This run uses the IHP SG13G2 PDK with a modified .lib file. The gates' delay, capacitance and power values were changed, so the results differ from those of the original IHP SG13G2. The other PDK files (.lef, .gds, wire RC) are unchanged.

## config.mk

```make
export PLATFORM = ihp-sg13g2
export DESIGN_NAME = deser8_flat
export DESIGN_NICKNAME = d
export VERILOG_FILES = /design/src/rtl/deser8_if.sv /design/src/rtl/deser8.sv /design/src/flat_wrapper.sv
export SDC_FILE = /design/constraint.sdc
export NUM_CORES = 1
export LEC_CHECK = 0
export BUFFER_PORTS_ARGS = -buffer_cell sg13g2_buf_2
export CAP_MARGIN = 25
export CORE_MARGIN = 20
export CORE_UTILIZATION = 31
export CTS_CLUSTER_DIAMETER = 120
export DETAILED_ROUTE_END_ITERATION = 16
export LIB_FILES = /design/modified/sg13g2_stdcell_typ_1p20V_25C.lib
export PLACE_DENSITY = 0.58
export SLEW_MARGIN = 25
export SYNTH_ARGS = -nofsm -noshare
export SYNTH_HDL_FRONTEND = slang
export SYNTH_SLANG_ARGS = --single-unit
```

## constraint.sdc

```tcl
create_clock -name clk -period 2.7 [get_ports clk]
set_input_delay 0.135 -clock clk [delete_from_list [all_inputs] [get_ports clk]]
set_output_delay 0.135 -clock clk [all_outputs]
set_load 0.005 [all_outputs]
```

## src/rtl/deser8_if.sv

```systemverilog
// deser8_if: serial input, control and held-word handshake bundle for deser8
//   clr            synchronous clear of partial and held word
//   s_valid, s_in  one serial bit per qualified clock
//   d_out, d_valid held word and its full flag
//   d_ready        consumer accepts d_out when d_valid & d_ready
//   busy, bit_cnt  partial-word status
//   overrun        sticky dropped-word flag
interface deser8_if #(
   parameter int WIDTH = 8,
   parameter int CNT_W = 3
);
   logic             clr;
   logic             s_valid;
   logic             s_in;
   logic             d_ready;
   logic [WIDTH-1:0] d_out;
   logic             d_valid;
   logic             busy;
   logic [CNT_W-1:0] bit_cnt;
   logic             overrun;
   modport master (
      output clr, s_valid, s_in, d_ready,
      input  d_out, d_valid, busy, bit_cnt, overrun
   );
   modport slave (
      input  clr, s_valid, s_in, d_ready,
      output d_out, d_valid, busy, bit_cnt, overrun
   );
endinterface

```

## src/rtl/deser8.sv

```systemverilog
// deser8: serial-to-parallel receiver with a one-entry valid/ready holding register
//   clk    rising-edge clock
//   reset  asynchronous active-high reset
//   bus    deser8_if.slave: serial bits in, held word out, status flags
module deser8 #(
   parameter int WIDTH     = 8,
   parameter int CNT_W     = 3,
   parameter bit MSB_FIRST = 1'b1
) (
   input logic     clk,
   input logic     reset,
   deser8_if.slave bus
);
   typedef enum logic {IDLE, RECV} state_t;
   state_t           r_state, w_state_nxt;
   logic [WIDTH-1:0] r_shreg, w_shreg_nxt, w_word, r_dout;
   logic [CNT_W-1:0] r_cnt, w_cnt_nxt;
   logic             r_dvalid, r_busy, r_overrun;
   logic             w_last, w_load, w_drop, w_accept;
   // assembled word including the bit sampled this cycle
   assign w_word   = MSB_FIRST ? {r_shreg[WIDTH-2:0], bus.s_in} : {bus.s_in, r_shreg[WIDTH-1:1]};
   assign w_last   = bus.s_valid && r_cnt == CNT_W'(WIDTH-1);
   assign w_accept = r_dvalid & bus.d_ready;
   // a completing word lands if the holding register is empty or emptied this edge
   assign w_load   = !bus.clr && w_last && (!r_dvalid || bus.d_ready);
   assign w_drop   = !bus.clr && w_last && r_dvalid && !bus.d_ready;
   always_comb begin
      w_state_nxt = r_state;
      w_cnt_nxt   = r_cnt;
      w_shreg_nxt = r_shreg;
      if (bus.clr) begin
         w_state_nxt = IDLE;
         w_cnt_nxt   = '0;
         w_shreg_nxt = '0;
      end else if (bus.s_valid) begin
         w_shreg_nxt = w_word;
         w_cnt_nxt   = w_last ? '0 : r_cnt + CNT_W'(1);
         w_state_nxt = w_last ? IDLE : RECV;
      end
   end
   always_ff @(posedge clk or posedge reset) begin
      if (reset) begin
         r_state   <= IDLE;
         r_cnt     <= '0;
         r_shreg   <= '0;
         r_dout    <= '0;
         r_dvalid  <= 1'b0;
         r_busy    <= 1'b0;
         r_overrun <= 1'b0;
      end else begin
         r_state   <= w_state_nxt;
         r_cnt     <= w_cnt_nxt;
         r_shreg   <= w_shreg_nxt;
         r_busy    <= w_cnt_nxt != '0;
         if (w_load) r_dout <= w_word;
         r_dvalid  <= bus.clr ? 1'b0 : w_load ? 1'b1 : w_accept ? 1'b0 : r_dvalid;
         r_overrun <= bus.clr ? 1'b0 : (r_overrun | w_drop);
      end
   end
   assign bus.d_out   = r_dout;
   assign bus.d_valid = r_dvalid;
   assign bus.busy    = r_busy;
   assign bus.bit_cnt = r_cnt;
   assign bus.overrun = r_overrun;
endmodule

```

## src/flat_wrapper.sv

```systemverilog
// flat-port wrapper written by rule: the top's interface ports become plain ports
module deser8_flat 
#(
   parameter int WIDTH     = 8,
   parameter int CNT_W     = 3,
   parameter bit MSB_FIRST = 1'b1
)
  (clk, reset, bus_clr, bus_s_valid, bus_s_in, bus_d_ready, bus_d_out, bus_d_valid, bus_busy, bus_bit_cnt, bus_overrun);
  deser8_if #(.WIDTH(WIDTH), .CNT_W(CNT_W)) bus_i ();
  input logic clk;
  input logic reset;
  input wire logic [$bits(bus_i.clr)-1:0] bus_clr;
  input wire logic [$bits(bus_i.s_valid)-1:0] bus_s_valid;
  input wire logic [$bits(bus_i.s_in)-1:0] bus_s_in;
  input wire logic [$bits(bus_i.d_ready)-1:0] bus_d_ready;
  output wire logic [$bits(bus_i.d_out)-1:0] bus_d_out;
  output wire logic [$bits(bus_i.d_valid)-1:0] bus_d_valid;
  output wire logic [$bits(bus_i.busy)-1:0] bus_busy;
  output wire logic [$bits(bus_i.bit_cnt)-1:0] bus_bit_cnt;
  output wire logic [$bits(bus_i.overrun)-1:0] bus_overrun;
  assign bus_i.clr = bus_clr;
  assign bus_i.s_valid = bus_s_valid;
  assign bus_i.s_in = bus_s_in;
  assign bus_i.d_ready = bus_d_ready;
  assign bus_d_out = bus_i.d_out;
  assign bus_d_valid = bus_i.d_valid;
  assign bus_busy = bus_i.busy;
  assign bus_bit_cnt = bus_i.bit_cnt;
  assign bus_overrun = bus_i.overrun;
  deser8 #(.WIDTH(WIDTH), .CNT_W(CNT_W), .MSB_FIRST(MSB_FIRST)) u_core (.clk(clk), .reset(reset), .bus(bus_i));
endmodule
```

## ihp-sg13g2_excerpts/config.mk

```make
# Excerpt of ihp-sg13g2/config.mk
# A value set with ?= is a default, which the design's own settings replace.
export DONT_USE_CELLS += \
sg13g2_lgcp_1 \
sg13g2_sighold \
sg13g2_slgcp_1 \
sg13g2_dfrbp_2
export CORE_MARGIN ?= 17.5
export PLACE_DENSITY ?= 0.65
export MIN_ROUTING_LAYER    ?= Metal2
export MAX_ROUTING_LAYER    ?= Metal5
```

## ihp-sg13g2_excerpts/tech.lef

```lef
# Excerpt of ihp-sg13g2/lef/sg13g2_tech.lef
LAYER Metal1
  TYPE ROUTING ;
  DIRECTION HORIZONTAL ;
  PITCH 0.42 ;
  WIDTH 0.16 ;
END Metal1
LAYER Metal2
  TYPE ROUTING ;
  DIRECTION VERTICAL ;
  PITCH 0.48 ;
  WIDTH 0.20 ;
END Metal2
LAYER Metal3
  TYPE ROUTING ;
  DIRECTION HORIZONTAL ;
  PITCH 0.42 ;
  WIDTH 0.20 ;
END Metal3
LAYER Metal4
  TYPE ROUTING ;
  DIRECTION VERTICAL ;
  PITCH 0.48 ;
  WIDTH 0.20 ;
END Metal4
LAYER Metal5
  TYPE ROUTING ;
  DIRECTION HORIZONTAL ;
  PITCH 0.42 ;
  WIDTH 0.20 ;
END Metal5
# Excerpt of ihp-sg13g2/lef/sg13g2_stdcell.lef
SITE CoreSite
  CLASS CORE ;
  SIZE 0.48 BY 3.78 ;
END CoreSite
```

## ihp-sg13g2_excerpts/setRC.tcl

```tcl
# Excerpt of ihp-sg13g2/setRC.tcl
# kohm/um and pF/um, for estimates until the routed wires are extracted.
set_layer_rc -layer Metal2 -resistance 2.53519E-03 -capacitance 1.69121E-04
set_layer_rc -layer Metal3 -resistance 1.54329E-03 -capacitance 1.82832E-04
set_layer_rc -layer Metal4 -resistance 6.31424E-04 -capacitance 1.66454E-04
set_layer_rc -layer Metal5 -resistance 6.84051E-04 -capacitance 8.57431E-05
set_wire_rc -signal -resistance 2.07259E-03 -capacitance 1.73072E-04
set_wire_rc -clock -resistance 2.48603E-03 -capacitance 1.44812E-04
```

## ihp-sg13g2_excerpts/modified/cells.lib

```liberty
/* modified .lib: these are not the original PDK's values */
/* Excerpt of the modified library that the flow read. It holds, for a selection of cell families,
   the type with the most instances after synthesis of run 1. It also covers part of the worst setup
   path after layout of run 1. Delay tables are given for some arcs of that path, cut to the rows
   and columns near its slews and loads. Where several tables fit an arc's edges, the slowest sets
   its delay; tables that set no delay on this path are left out. The other tables are samples, cut
   to their first index points. Other cells, attributes and tables are omitted. */
/* /design/modified/sg13g2_stdcell_typ_1p20V_25C.lib (modified) */
library (sg13g2_stdcell_typ_1p20V_25C) {
  delay_model : table_lookup;
  capacitive_load_unit (1,pf);
  leakage_power_unit : "1pW";
  time_unit : "1ns";
  voltage_unit : "1V";
  input_threshold_pct_fall : 50;
  input_threshold_pct_rise : 50;
  nom_voltage : 1.2;
  output_threshold_pct_fall : 50;
  output_threshold_pct_rise : 50;
  slew_lower_threshold_pct_fall : 20;
  slew_lower_threshold_pct_rise : 20;
  slew_upper_threshold_pct_fall : 80;
  slew_upper_threshold_pct_rise : 80;
  power_lut_template (POWER_7x7ds1) {
    variable_1 : input_transition_time;
    variable_2 : total_output_net_capacitance;
  }
  lu_table_template (TIMING_DELAY_7x7ds1) {
    variable_1 : input_net_transition;
    variable_2 : total_output_net_capacitance;
  }
  power_lut_template (passive_POWER_7x1ds1) {
    variable_1 : input_transition_time;
  }
  cell (sg13g2_a21oi_1) {
    area : 9.072;
    cell_leakage_power : 111.043;
    pin (Y) {
      direction : "output";
      function : "!((A1*A2)+B1)";
      max_capacitance : 0.3;
      timing () {
        related_pin : "A1";
        timing_sense : negative_unate;
        timing_type : combinational;
        cell_rise (TIMING_DELAY_7x7ds1) {
          index_1 ("0.0186, 0.0966");
          index_2 ("0.001, 0.0234");
          values ( \
            "0.0614524, 0.234101", \
            "0.0951686, 0.276622" \
          );
        }
      }
      internal_power () {
        related_pin : "B1";
        rise_power (POWER_7x7ds1) {
          index_1 ("0.0186, 0.0966, 0.174");
          index_2 ("0.001, 0.0234");
          values ( \
            "0.00141106, 0.0016926", \
            "0.00137366, 0.00153601", \
            "0.00147055, 0.00148784" \
          );
        }
      }
    }
    pin (A1) {
      direction : "input";
      capacitance : 0.00316462;
    }
    pin (A2) {
      direction : "input";
      capacitance : 0.00320196;
    }
    pin (B1) {
      direction : "input";
      capacitance : 0.0030222;
    }
  }
  cell (sg13g2_and4_1) {
    area : 14.5152;
    cell_leakage_power : 77.4736;
    pin (X) {
      direction : "output";
      function : "(A*B*C*D)";
      max_capacitance : 0.3;
      timing () {
        related_pin : "A";
        timing_sense : positive_unate;
        timing_type : combinational;
        cell_rise (TIMING_DELAY_7x7ds1) {
          index_1 ("0.0186, 0.0966");
          index_2 ("0.001, 0.0234");
          values ( \
            "0.159296, 0.27531", \
            "0.201404, 0.318378" \
          );
        }
      }
    }
    pin (A) {
      direction : "input";
      capacitance : 0.00272524;
    }
    pin (B) {
      direction : "input";
      capacitance : 0.00287016;
    }
    pin (C) {
      direction : "input";
      capacitance : 0.00286487;
    }
    pin (D) {
      direction : "input";
      capacitance : 0.00287402;
    }
  }
  cell (sg13g2_buf_1) {
    area : 7.2576;
    cell_leakage_power : 61.7775;
    pin (X) {
      direction : "output";
      function : "A";
      max_capacitance : 0.3;
      timing () {
        related_pin : "A";
        timing_sense : positive_unate;
        timing_type : combinational;
        cell_rise (TIMING_DELAY_7x7ds1) {
          index_1 ("0.0186, 0.0966, 0.174");
          index_2 ("0.001, 0.0234, 0.039");
          values ( \
            "0.0596411, 0.138378, 0.190669", \
            "0.0995692, 0.179074, 0.23145", \
            "0.124546, 0.204935, 0.257212" \
          );
        }
      }
    }
    pin (A) {
      direction : "input";
      capacitance : 0.00282924;
    }
  }
  cell (sg13g2_dfrbpq_1) {
    area : 48.9888;
    cell_leakage_power : 490.095;
    pin (Q) {
      direction : "output";
      function : "IQ";
      max_capacitance : 0.3;
      timing () {
        related_pin : "CLK";
        timing_sense : non_unate;
        timing_type : rising_edge;
        cell_rise (TIMING_DELAY_7x7ds1) {
          index_1 ("0.0186, 0.0966");
          index_2 ("0.0234, 0.039");
          values ( \
            "0.234849, 0.280764", \
            "0.275284, 0.321322" \
          );
        }
      }
    }
    pin (CLK) {
      direction : "input";
      capacitance : 0.0026035;
      internal_power () {
        rise_power (passive_POWER_7x1ds1) {
          index_1 ("0.0186, 0.0966");
          values ( \
            "0.00662808, 0.0063963" \
          );
        }
      }
    }
    pin (D) {
      direction : "input";
      capacitance : 0.00133444;
    }
    pin (RESET_B) {
      direction : "input";
      capacitance : 0.00478146;
    }
    ff (IQ,IQN) {
      clear : "RESET_B'";
      clocked_on : "CLK";
      next_state : "D";
    }
  }
  cell (sg13g2_inv_1) {
    area : 5.4432;
    cell_leakage_power : 37.8019;
    pin (Y) {
      direction : "output";
      function : "!(A)";
      max_capacitance : 0.3;
      timing () {
        related_pin : "A";
        timing_sense : negative_unate;
        timing_type : combinational;
        cell_rise (TIMING_DELAY_7x7ds1) {
          index_1 ("0.0186, 0.0966");
          index_2 ("0.001, 0.0234");
          values ( \
            "0.0265285, 0.109517", \
            "0.0513851, 0.164319" \
          );
        }
      }
    }
    pin (A) {
      direction : "input";
      capacitance : 0.00321154;
    }
  }
  cell (sg13g2_mux2_1) {
    area : 18.144;
    cell_leakage_power : 182.291;
    pin (X) {
      direction : "output";
      function : "(!S*A0)+(S*A1)";
      max_capacitance : 0.3;
      timing () {
        related_pin : "S";
        timing_sense : negative_unate;
        timing_type : combinational;
        when : "(A0 * !A1)";
        cell_fall (TIMING_DELAY_7x7ds1) {
          index_1 ("0.6408, 1.263");
          index_2 ("0.001, 0.0234");
          values ( \
            "0.332837, 0.414683", \
            "0.409495, 0.492232" \
          );
        }
      }
      internal_power () {
        related_pin : "S";
        rise_power (POWER_7x7ds1) {
          index_1 ("0.0186, 0.0966, 0.174");
          index_2 ("0.001, 0.0234, 0.039");
          values ( \
            "0.00680758, 0.00709303, 0.00711365", \
            "0.00673907, 0.00701005, 0.00705385", \
            "0.00671567, 0.00693355, 0.00697975" \
          );
        }
      }
    }
    pin (A0) {
      direction : "input";
      capacitance : 0.00269713;
    }
    pin (A1) {
      direction : "input";
      capacitance : 0.00279807;
    }
    pin (S) {
      direction : "input";
      capacitance : 0.0048988;
    }
  }
  cell (sg13g2_nand2_1) {
    area : 7.2576;
    cell_leakage_power : 61.7467;
    pin (Y) {
      direction : "output";
      function : "!(A*B)";
      max_capacitance : 0.3;
    }
    pin (A) {
      direction : "input";
      capacitance : 0.00412688;
    }
    pin (B) {
      direction : "input";
      capacitance : 0.00425871;
    }
  }
  cell (sg13g2_nand3_1) {
    area : 9.072;
    pin (Y) {
      direction : "output";
      function : "!(A*B*C)";
      max_capacitance : 0.3;
      timing () {
        related_pin : "B";
        timing_sense : negative_unate;
        timing_type : combinational;
        cell_fall (TIMING_DELAY_7x7ds1) {
          index_1 ("0.0966, 0.174");
          index_2 ("0.001, 0.0234");
          values ( \
            "0.088817, 0.249833", \
            "0.108009, 0.285164" \
          );
        }
      }
    }
    pin (A) {
      direction : "input";
      capacitance : 0.00411807;
    }
    pin (B) {
      direction : "input";
      capacitance : 0.00430357;
    }
    pin (C) {
      direction : "input";
      capacitance : 0.00426021;
    }
  }
  cell (sg13g2_nor2_1) {
    area : 7.2576;
    cell_leakage_power : 45.6079;
    pin (Y) {
      direction : "output";
      function : "!(A+B)";
      max_capacitance : 0.3;
    }
    pin (A) {
      direction : "input";
      capacitance : 0.00337515;
    }
    pin (B) {
      direction : "input";
      capacitance : 0.00324016;
    }
  }
  cell (sg13g2_nor4_2) {
    area : 21.7728;
    pin (Y) {
      direction : "output";
      function : "!(A+B+C+D)";
      max_capacitance : 0.6;
      timing () {
        related_pin : "C";
        timing_sense : negative_unate;
        timing_type : combinational;
        cell_rise (TIMING_DELAY_7x7ds1) {
          index_1 ("0.0966, 0.174");
          index_2 ("0.0468, 0.078");
          values ( \
            "0.687101, 1.01085", \
            "0.729605, 1.05377" \
          );
        }
      }
    }
    pin (A) {
      direction : "input";
      capacitance : 0.00639236;
    }
    pin (B) {
      direction : "input";
      capacitance : 0.00634605;
    }
    pin (C) {
      direction : "input";
      capacitance : 0.00629599;
    }
    pin (D) {
      direction : "input";
      capacitance : 0.00614271;
    }
  }
  cell (sg13g2_xnor2_1) {
    area : 14.5152;
    cell_leakage_power : 120.756;
    pin (Y) {
      direction : "output";
      function : "!(A^B)";
      max_capacitance : 0.3;
      timing () {
        related_pin : "A";
        timing_sense : non_unate;
        timing_type : combinational;
        cell_rise (TIMING_DELAY_7x7ds1) {
          index_1 ("0.0186, 0.0966");
          index_2 ("0.001, 0.0234, 0.039");
          values ( \
            "0.0636434, 0.218106, 0.323326", \
            "0.0958672, 0.255742, 0.361388" \
          );
        }
      }
    }
    pin (A) {
      direction : "input";
      capacitance : 0.00685858;
    }
    pin (B) {
      direction : "input";
      capacitance : 0.00620774;
    }
  }
}
```

The following results are with the modified .lib, not the original.
=== Word level (Yosys, flattened, before mapping) ===
Index checks and enable logic that the tools add are counted.

* Flip-flop bits (word level): 21
* Output and inout bits: 14
* Word-level logic and storage cells: 31

* Add/subtract/negate cells: 1
* Equality and inequality tests: 1
* Muxes and demuxes: 9
* Bitwise gates (word level): 2
* Reduce and logical (&&, ||, !) cells: 12

{| class="wikitable"
|+ Operator list
! kind !! count
|-
| 2-to-1 mux 7 bit || 2
|-
| 2-to-1 mux 3 bit || 3
|-
| nonzero test 3 bit || 2
|-
| logical AND 1 bit || 5
|-
| 2-to-1 mux 1 bit || 4
|-
| adder 3 x 1 -> 3 bit, second input constant || 1
|-
| == test 3 bit, second input constant || 1
|-
| logical NOT 1 bit || 3
|-
| nonzero test 2 bit || 1
|-
| bitwise AND 1 bit || 1
|-
| logical OR 1 bit || 1
|-
| OR 1 bit || 1
|}

=== Depth between registers and ports, before layout ===
Gate-level depths: netlist of run 1.

* Depth in word-level cells: 7
* Mapped depth: 4
* Depth with buffers taken out: 3

=== Least setup slack after synthesis of run 1 ===
OpenSTA, ideal clock, no wires.

* Kind: register -> register
* From: reg u_core.r_cnt[0] (netlist: u_core.bus.bit_cnt[0])
* To: reg u_core.r_dout[0] (netlist: u_core.bus.d_out[0])
* Setup time: 0.135 ns
* Arrival time: 1.390 ns
* Required time: 2.565 ns
* Setup slack: 1.175 ns
* Stages on the path, launching flop included: 4
* Buffers on the path: 0
* Cell sequence: dfrbpq_1 -> nand3_1 -> nor4_2 -> mux2_1

* Cells in the longest elaborated chain, start to end: 4

{| class="wikitable"
|+ RTL lines
! what !! RTL line !! source
|-
| start: declaration || deser8.sv:17 || <nowiki>logic [CNT_W-1:0] r_cnt, w_cnt_nxt;</nowiki>
|-
| start signal: assignment || deser8.sv:52 || <nowiki>r_cnt <= w_cnt_nxt;</nowiki>
|-
| == test 3 bit || deser8.sv:22 || <nowiki>assign w_last = bus.s_valid && r_cnt == CNT_W'(WIDTH-1);</nowiki>
|-
| logical AND 1 bit || deser8.sv:22 ||
|-
| logical AND 1 bit (2 in a row) || deser8.sv:25 || <nowiki>assign w_load = !bus.clr && w_last && (!r_dvalid || bus.d_ready);</nowiki>
|-
| end signal: assignment || deser8.sv:55 || <nowiki>if (w_load) r_dout <= w_word;</nowiki>
|-
| end: declaration || deser8.sv:16 || <nowiki>logic [WIDTH-1:0] r_shreg, w_shreg_nxt, w_word, r_dout;</nowiki>
|}

No other way between the ends.
A chain may end at the register's enable or synchronous reset.

=== Worst setup path after layout of run 1 ===
* From: reg u_core.r_cnt[0] (netlist: u_core.bus.bit_cnt[0])
* To: reg u_core.r_dout[3] (netlist: u_core.bus.d_out[3])

Same word-level chain as after synthesis.

=== The excerpt's cells in the synthesized netlist of run 1 ===
{| class="wikitable"
|+ Cells by type
! cell type !! count !! total area (um^2)
|-
| dfrbpq_1 || 21 || 1028.8
|-
| mux2_1 || 8 || 145.2
|-
| a21oi_1 || 8 || 72.6
|-
| nand2_1 || 8 || 58.1
|-
| nor2_1 || 6 || 43.5
|-
| xnor2_1 || 2 || 29.0
|-
| buf_1 || 2 || 14.5
|-
| inv_1 || 2 || 10.9
|-
| nor4_2 || 1 || 21.8
|-
| and4_1 || 1 || 14.5
|-
| nand3_1 || 1 || 9.1
|-
| other types (6) || 12 || 130.6
|-
| all cells || 72 || 1578.5
|}

=== Worst setup path after layout of run 1, arc by arc ===
With extracted wires. A load is pins plus wire; the timer also models wire resistance, so a delay can differ from the table's value at that load.

* Kind: register -> register
* Launch clock arrival: 0.2373 ns

{| class="wikitable"
|+ Arc by arc
! cell type !! timing arc !! edges !! input wire delay (ns) !! slew at the input (ns) !! fanout !! load capacitance (pF) !! cell delay (ns) !! output arrival (ns)
|-
| dfrbpq_1 || CLK to Q || rise to rise || 0.0000 || 0.0504 || 6 || 0.0332 || 0.2800 || 0.5174
|-
| nand3_1 || B to Y || rise to fall || 0.0003 || 0.1484 || 2 || 0.0137 || 0.1989 || 0.7166
|-
| nor4_2 || C to Y || fall to rise || 0.0000 || 0.1626 || 8 || 0.0521 || 0.7775 || 1.4941
|-
| mux2_1 || S to X || rise to fall || 0.0005 || 0.8356 || 1 || 0.0033 || 0.3653 || 1.8600
|}

* Arrival time: 1.8600 ns
* Required time: 2.8130 ns
* Setup slack: 0.9530 ns

The following results are with the modified .lib, not the original.
==> impl_metrics.py, run 1 <==
metrics = {
    "pwr": {
        "total_power_uw": 397,
        "ir_worst_vdd_uv": 870,
        "power_density_nw_per_um2": 215,
        "leakage_uw": 0.0925,
    },
    "global_route": {
        "antenna_found_initial": 0,
        "grt_overflow_total": 0,
        "grt_max_degree": 9,
        "grt.total_usage": 0.0298,
        "grt_pass1_vias": 612,
        "grt_pass1_wl_mm": 3.92,
    },
    "timing": {
        "period_share": 0.647,
        "finalSetupTns_ns": 0,
        "finalMaxSlewViolations": 0,
        "rsz0062_at_grt": "no",
        "final_hold_viol_count": 0,
        "maxSlewHeadroom": 0.667,
        "period_needed_ns": 1.75,
        "fmax_mhz": 572,
        "worstMarginPinSlew_ns": 0.836,
        "skew_ns": 0.00266,
        "finalWorstSetupSlack_ns": 0.953,
        "drv_fanout": 0,
        "setup_viol": 0,
    },
    "finish": {
        "diodes": 0,
        "fin_nets": 106,
        "layout-drive-gt1-share": 0.248,
        "seqCellArea_sq_um": 1030,
        "layout_commonest_cell": "dfrbpq_1",
        "final_cell_mix": "dfrbpq_1, buf_2",
        "fillerInstances": 312,
        "area_delta_synth_final_pct": 16.8,
        "multi_input_area_sq_um": 501,
    },
    "detailed_routing": {
        "wl_metal3_um": 982,
        "wl_metal4_um": 9,
        "wl_mm": 2.44,
        "dr.first_iter.drc_count": 13,
        "via_per_inst": 5.59,
        "metal2_length_mm": 1.45,
        "route.detailed.drc": 0,
        "dr_total_vias": 565,
        "wl_per_cell_um": 24.2,
        "top_layer": "Metal4",
        "dr.pass1.iters": 4,
        "antenna_left": 0,
    },
    "worst_hold_path": {
        "hp-class": "input port to flop",
    },
    "critical_path": {
        "critPathKind": "flop to flop",
        "required_ns": 2.81,
        "cp-end-kind": "flop",
        "worstPathArrival_ns": 1.86,
        "cp-start-kind": "flop",
        "path_max_fanout": 8,
    },
    "synthesis": {
        "syn_nets": 78,
        "avgSynthCellArea_sq_um": 21.9,
        "synth_compound_gate_area_share": 0.0460,
        "yosys.area.top_type": "dfrbpq_1",
        "synth-simple-area-share": 0.152,
        "synthTopCellsByArea": "dfrbpq_1, mux2_1, a21oi_1",
        "yosysWarnings": 1,
        "synthesis.area_sq_um": 1580,
        "synth_comb_area_leader": "simple AND/OR/NAND/NOR gates",
        "muxShareOfSynthArea": 0.0920,
        "ys_ff_latch": 21,
        "synth_xor_area_frac": 0.0276,
        "ys_types": 17,
        "ys_seq_area_frac": 0.652,
        "netlist_instances": 72,
        "netlist.area_leader.share": 0.652,
    },
    "floorplanning": {
        "core_area_sq_um": 4830,
        "rows": 18,
        "dieArea_sq_um": 12400,
        "die_x_um": 111,
        "initial_utilization": 0.327,
        "io_pins": 20,
        "die_h_um": 111,
        "tapCellCount": 0,
    },
    "placement": {
        "post-place-ws_ns": 0.949,
        "place.gp.congestion": 0.467,
        "detailed_place_hpwl_mm": 1.81,
        "portBuffers": 19,
    },
    "clock_tree": {
        "post-cts-setup-buffers": 0,
        "cts_buffers": 5,
        "clk_latency_ns": 0.24,
        "cts.sinks": 21,
        "cts_tree": "done",
        "cts_buffer_depth": 2,
        "cts_root_buffer": "buf_4",
        "hold_buffers": 0,
        "clk_pin_slew_ns": 0.05,
        "htreeDepth": 2,
        "cts.repair.resized": 0,
    },
    "run_status": {
        "outcome": "completed",
    },
    "job": {
        "maxCapViolCount": 0,
    },
}
[path summary, 6_finish.rpt]
path	to	slack, ns	start	cells after the start
setup reg to reg	u_core.bus.d_out[3]$_DFFE_PP0P_	0.95	u_core.bus.bit_cnt[0]$_DFF_PP0_	3
max in group asynchronous	u_core.bus.bit_cnt[0]$_DFF_PP0_	2.06	reset	3
setup / recovery	u_core.bus.d_out[3]$_DFFE_PP0P_	0.95	u_core.bus.bit_cnt[0]$_DFF_PP0_	3
hold / removal	u_core.r_shreg[0]$_DFFE_PP0P_	0.12	bus_s_in	3
hold reg to reg	u_core.r_shreg[5]$_DFFE_PP0P_	0.36	u_core.r_shreg[4]$_DFFE_PP0P_	2
min in group asynchronous	u_core.bus.bit_cnt[1]$_DFF_PP0_	0.30	reset	2
[layout make-up]
type | instances | share of cell area
flip-flops and latches | 21 | 0.558
inverters | 2 | 0.00591
clock buffers | 8 | 0.0512
repair buffers | 24 | 0.113
multi-input cells | 46 | 0.272
[cell usage after synthesis, drive strengths merged]
master	count
nand3	1
xor2	1
a21oi	8
nor4	2
nor3	1
inv	2
mux2	8
xnor2	2
buf	3
nand2b	7
nand2	8
and4	1
nor2	6
dfrbpq	21
nor2b	1
[power by group]
part | internal, uW | switching (uW)
clock | 45.8 | 71.3
combinational | 6.64 | 13.1
sequential | 255 | 4.20
total | 308 | 88.6
[sequential cells by signal (all words and copies together) (netlist names)]
signal / cells
u_core.bus.bit_cnt: 3
u_core.bus.overrun: 1
u_core.bus.busy: 1
u_core.r_shreg: 7
u_core.bus.d_out: 8
u_core.bus.d_valid: 1
[kinds of logic after synthesis]
kind of cell | after synthesis
XOR/XNOR | 3
buffers and inverters | 5
AO/OA/AOI/OAI | 8
AND/OR/NAND/NOR | 27
flip-flops | 21
multiplexers | 8
[routing by layer]
metal   up-vias  GRT usage
Metal1      314          -
Metal2      247     0.0837
Metal3        4     0.0412
Metal4        0          0
Metal5        -          0
[per-stage QoR]
stage | util | cell area [sq um] | hold slack, ns | cells
3_3_place_gp | 0.362 | 1750 | 0.340 | 93
2_1_floorplan | - | 1580 | 0.210 | 72
3_5_place_dp | 0.362 | 1750 | 0.345 | 93
4_1_cts | 0.381 | 1840 | 0.113 | 101
5_1_grt | 0.381 | 1840 | 0.116 | 101
6_report | 0.381 | 1840 | 0.118 | 101
[critical path, cell delays in order, from the launching register on]
cell and delay [ns]:
dfrbpq_1 0.28, nand3_1 0.20, nor4_2 0.78, mux2_1 0.37
Note: power is estimated with default switching activity, not from simulation.
==> run 2, diff against run 1 <==
--- a/config.mk
+++ b/config.mk
@@ -12,7 +12,7 @@
 export CTS_CLUSTER_DIAMETER = 120
 export DETAILED_ROUTE_END_ITERATION = 16
 export LIB_FILES = /design/modified/sg13g2_stdcell_typ_1p20V_25C.lib
-export PLACE_DENSITY = 0.58
+export PLACE_DENSITY = 0.6
 export SLEW_MARGIN = 25
 export SYNTH_ARGS = -nofsm -noshare
 export SYNTH_HDL_FRONTEND = slang
==> constraint.sdc (replaced) <==
create_clock -name clk -period 1.5 [get_ports clk]
set_input_delay 0.075 -clock clk [delete_from_list [all_inputs] [get_ports clk]]
set_output_delay 0.075 -clock clk [all_outputs]
set_load 0.005 [all_outputs]
The following results are with the modified .lib, not the original.
==> impl_metrics.py, run 2 (same netlist as run 1, synthesis figures left out) <==
metrics = {
    "timing": {
        "skew_ns": 0.00558,
        "finalSetupTns_ns": 0,
        "period_share": 0.872,
        "finalMaxSlewViolations": 0,
        "timing.hold.ws_ns": 0.0690,
        "rsz0062_at_grt": "no",
        "finalWorstSetupSlack_ns": 0.192,
        "setup_viol": 0,
        "worstMarginPinSlew_ns": 0.270,
        "maxSlewHeadroom": 0.892,
        "fmax_mhz": 765,
        "final_hold_viol_count": 0,
        "period_needed_ns": 1.31,
        "drv_fanout": 0,
    },
    "global_route": {
        "grt_pass1_vias": 687,
        "grt_pass1_wl_mm": 4.20,
        "antenna_found_initial": 0,
        "grt_overflow_total": 0,
        "grt.total_usage": 0.0317,
        "grt_max_degree": 9,
    },
    "job": {
        "maxCapViolCount": 0,
    },
    "placement": {
        "place.gp.congestion": 0.506,
        "portBuffers": 19,
        "detailed_place_hpwl_mm": 1.94,
        "placed_area_sq_um": 1760,
        "post-place-ws_ns": 0.0881,
    },
    "critical_path": {
        "required_ns": 1.61,
        "critPathKind": "flop to flop",
        "path_max_fanout": 8,
        "worstPathArrival_ns": 1.42,
        "cp-end-kind": "flop",
        "cp-start-kind": "flop",
    },
    "floorplanning": {
        "initial_utilization": 0.327,
        "core_area_sq_um": 4830,
        "dieArea_sq_um": 12400,
        "die_x_um": 111,
        "die_h_um": 111,
        "io_pins": 20,
        "rows": 18,
        "tapCellCount": 0,
    },
    "detailed_routing": {
        "dr.first_iter.drc_count": 33,
        "route.detailed.drc": 0,
        "dr_total_vias": 587,
        "via_per_inst": 5.75,
        "antenna_left": 0,
        "wl_per_cell_um": 24.9,
        "dr.pass1.iters": 4,
        "wl_mm": 2.54,
    },
    "clock_tree": {
        "clk_latency_ns": 0.24,
        "post-cts-setup-buffers": 0,
        "clk_pin_slew_ns": 0.05,
        "htreeDepth": 2,
        "cts.sinks": 21,
        "cts_root_buffer": "buf_4",
        "cts_buffer_depth": 2,
        "cts_tree": "done",
        "cts_buffers": 5,
    },
    "pwr": {
        "power_density_nw_per_um2": 382,
        "total_power_uw": 708,
        "leakage_uw": 0.0924,
        "ir_worst_vdd_uv": 5580,
    },
    "finish": {
        "final_cell_mix": "buf_2, dfrbpq_1",
        "stdcell_area_sq_um": 1860,
        "layout-drive-gt1-share": 0.275,
        "fin_nets": 107,
        "diodes": 0,
        "layout_commonest_cell": "buf_2",
        "area_delta_synth_final_pct": 17.6,
        "largest_register_ffs": 8,
    },
    "run_status": {
        "outcome": "completed",
    },
    "worst_hold_path": {
        "hp-class": "input port to flop",
    },
}
[run 2: cell count changes in the layout (fill, tap and decap cells not counted)]
cell,delta
dfrbpq_1,-2
dfrbpq_2,+2
buf_2,+1
[run 2: layout make-up]
class / instances / area [sq um]
Fill cell: 310 / 2980
Inverter: 2 / 10.9
Multi-Input combinational cell: 46 / 501
Clock buffer: 8 / 94.3
Timing Repair Buffer: 25 / 218
Sequential cell: 21 / 1030
[run 2: layer usage]
| metal | vias to the layer above | GRT usage | wire, um |
|---|---|---|---|
| Metal1 | 316 | - | - |
| Metal2 | 267 | 0.0743 | 1290 |
| Metal3 | 4 | 0.0549 | 1220 |
| Metal4 | 0 | 0 | 27 |
| Metal5 | - | 0 | 0 |
[run 2: power breakdown]
| part | internal (uW) | switching [uW] | total (uW) |
|---|---|---|---|
| Combinational | 12.0 | 23.2 | 35.2 |
| Clock | 82.4 | 122 | 205 |
| Sequential | 461 | 7.55 | 468 |
[run 2: through the flow]
stage          std cells   util
6_report             102  0.384
5_1_grt              102  0.384
3_5_place_dp          94  0.364
3_3_place_gp          94  0.364
2_1_floorplan         72      -
4_1_cts              102  0.384
[run 2: worst max-delay path: stages, from the launching register on]
cell and delay, ns:
dfrbpq_2 0.25, nand3_1 0.17, nor4_2 0.29, buf_2 0.24, mux2_1 0.23
[run 2: what timing repair did]
item,4_1_cts,5_1_grt
setup endpoints to repair,0,1
hold buffers,0,0
gates resized for setup,0,1
endpoints found under the hold margin,0,0
[run 2: path summary, 6_finish.rpt]
kind | startpoint | endpoint | slack (ns) | cells after the start
min reg2reg | u_core.r_shreg[2]$_DFFE_PP0P_ | u_core.r_shreg[3]$_DFFE_PP0P_ | 0.36 | 2
min in group asynchronous | reset | u_core.r_shreg[4]$_DFFE_PP0P_ | 0.29 | 2
max | u_core.bus.bit_cnt[0]$_DFF_PP0_ | u_core.bus.d_out[0]$_DFFE_PP0P_ | 0.19 | 4
min | bus_s_in | u_core.r_shreg[0]$_DFFE_PP0P_ | 0.07 | 3
max reg2reg | u_core.bus.bit_cnt[0]$_DFF_PP0_ | u_core.bus.d_out[0]$_DFFE_PP0P_ | 0.19 | 4
max in group asynchronous | reset | u_core.bus.d_out[0]$_DFFE_PP0P_ | 0.86 | 3
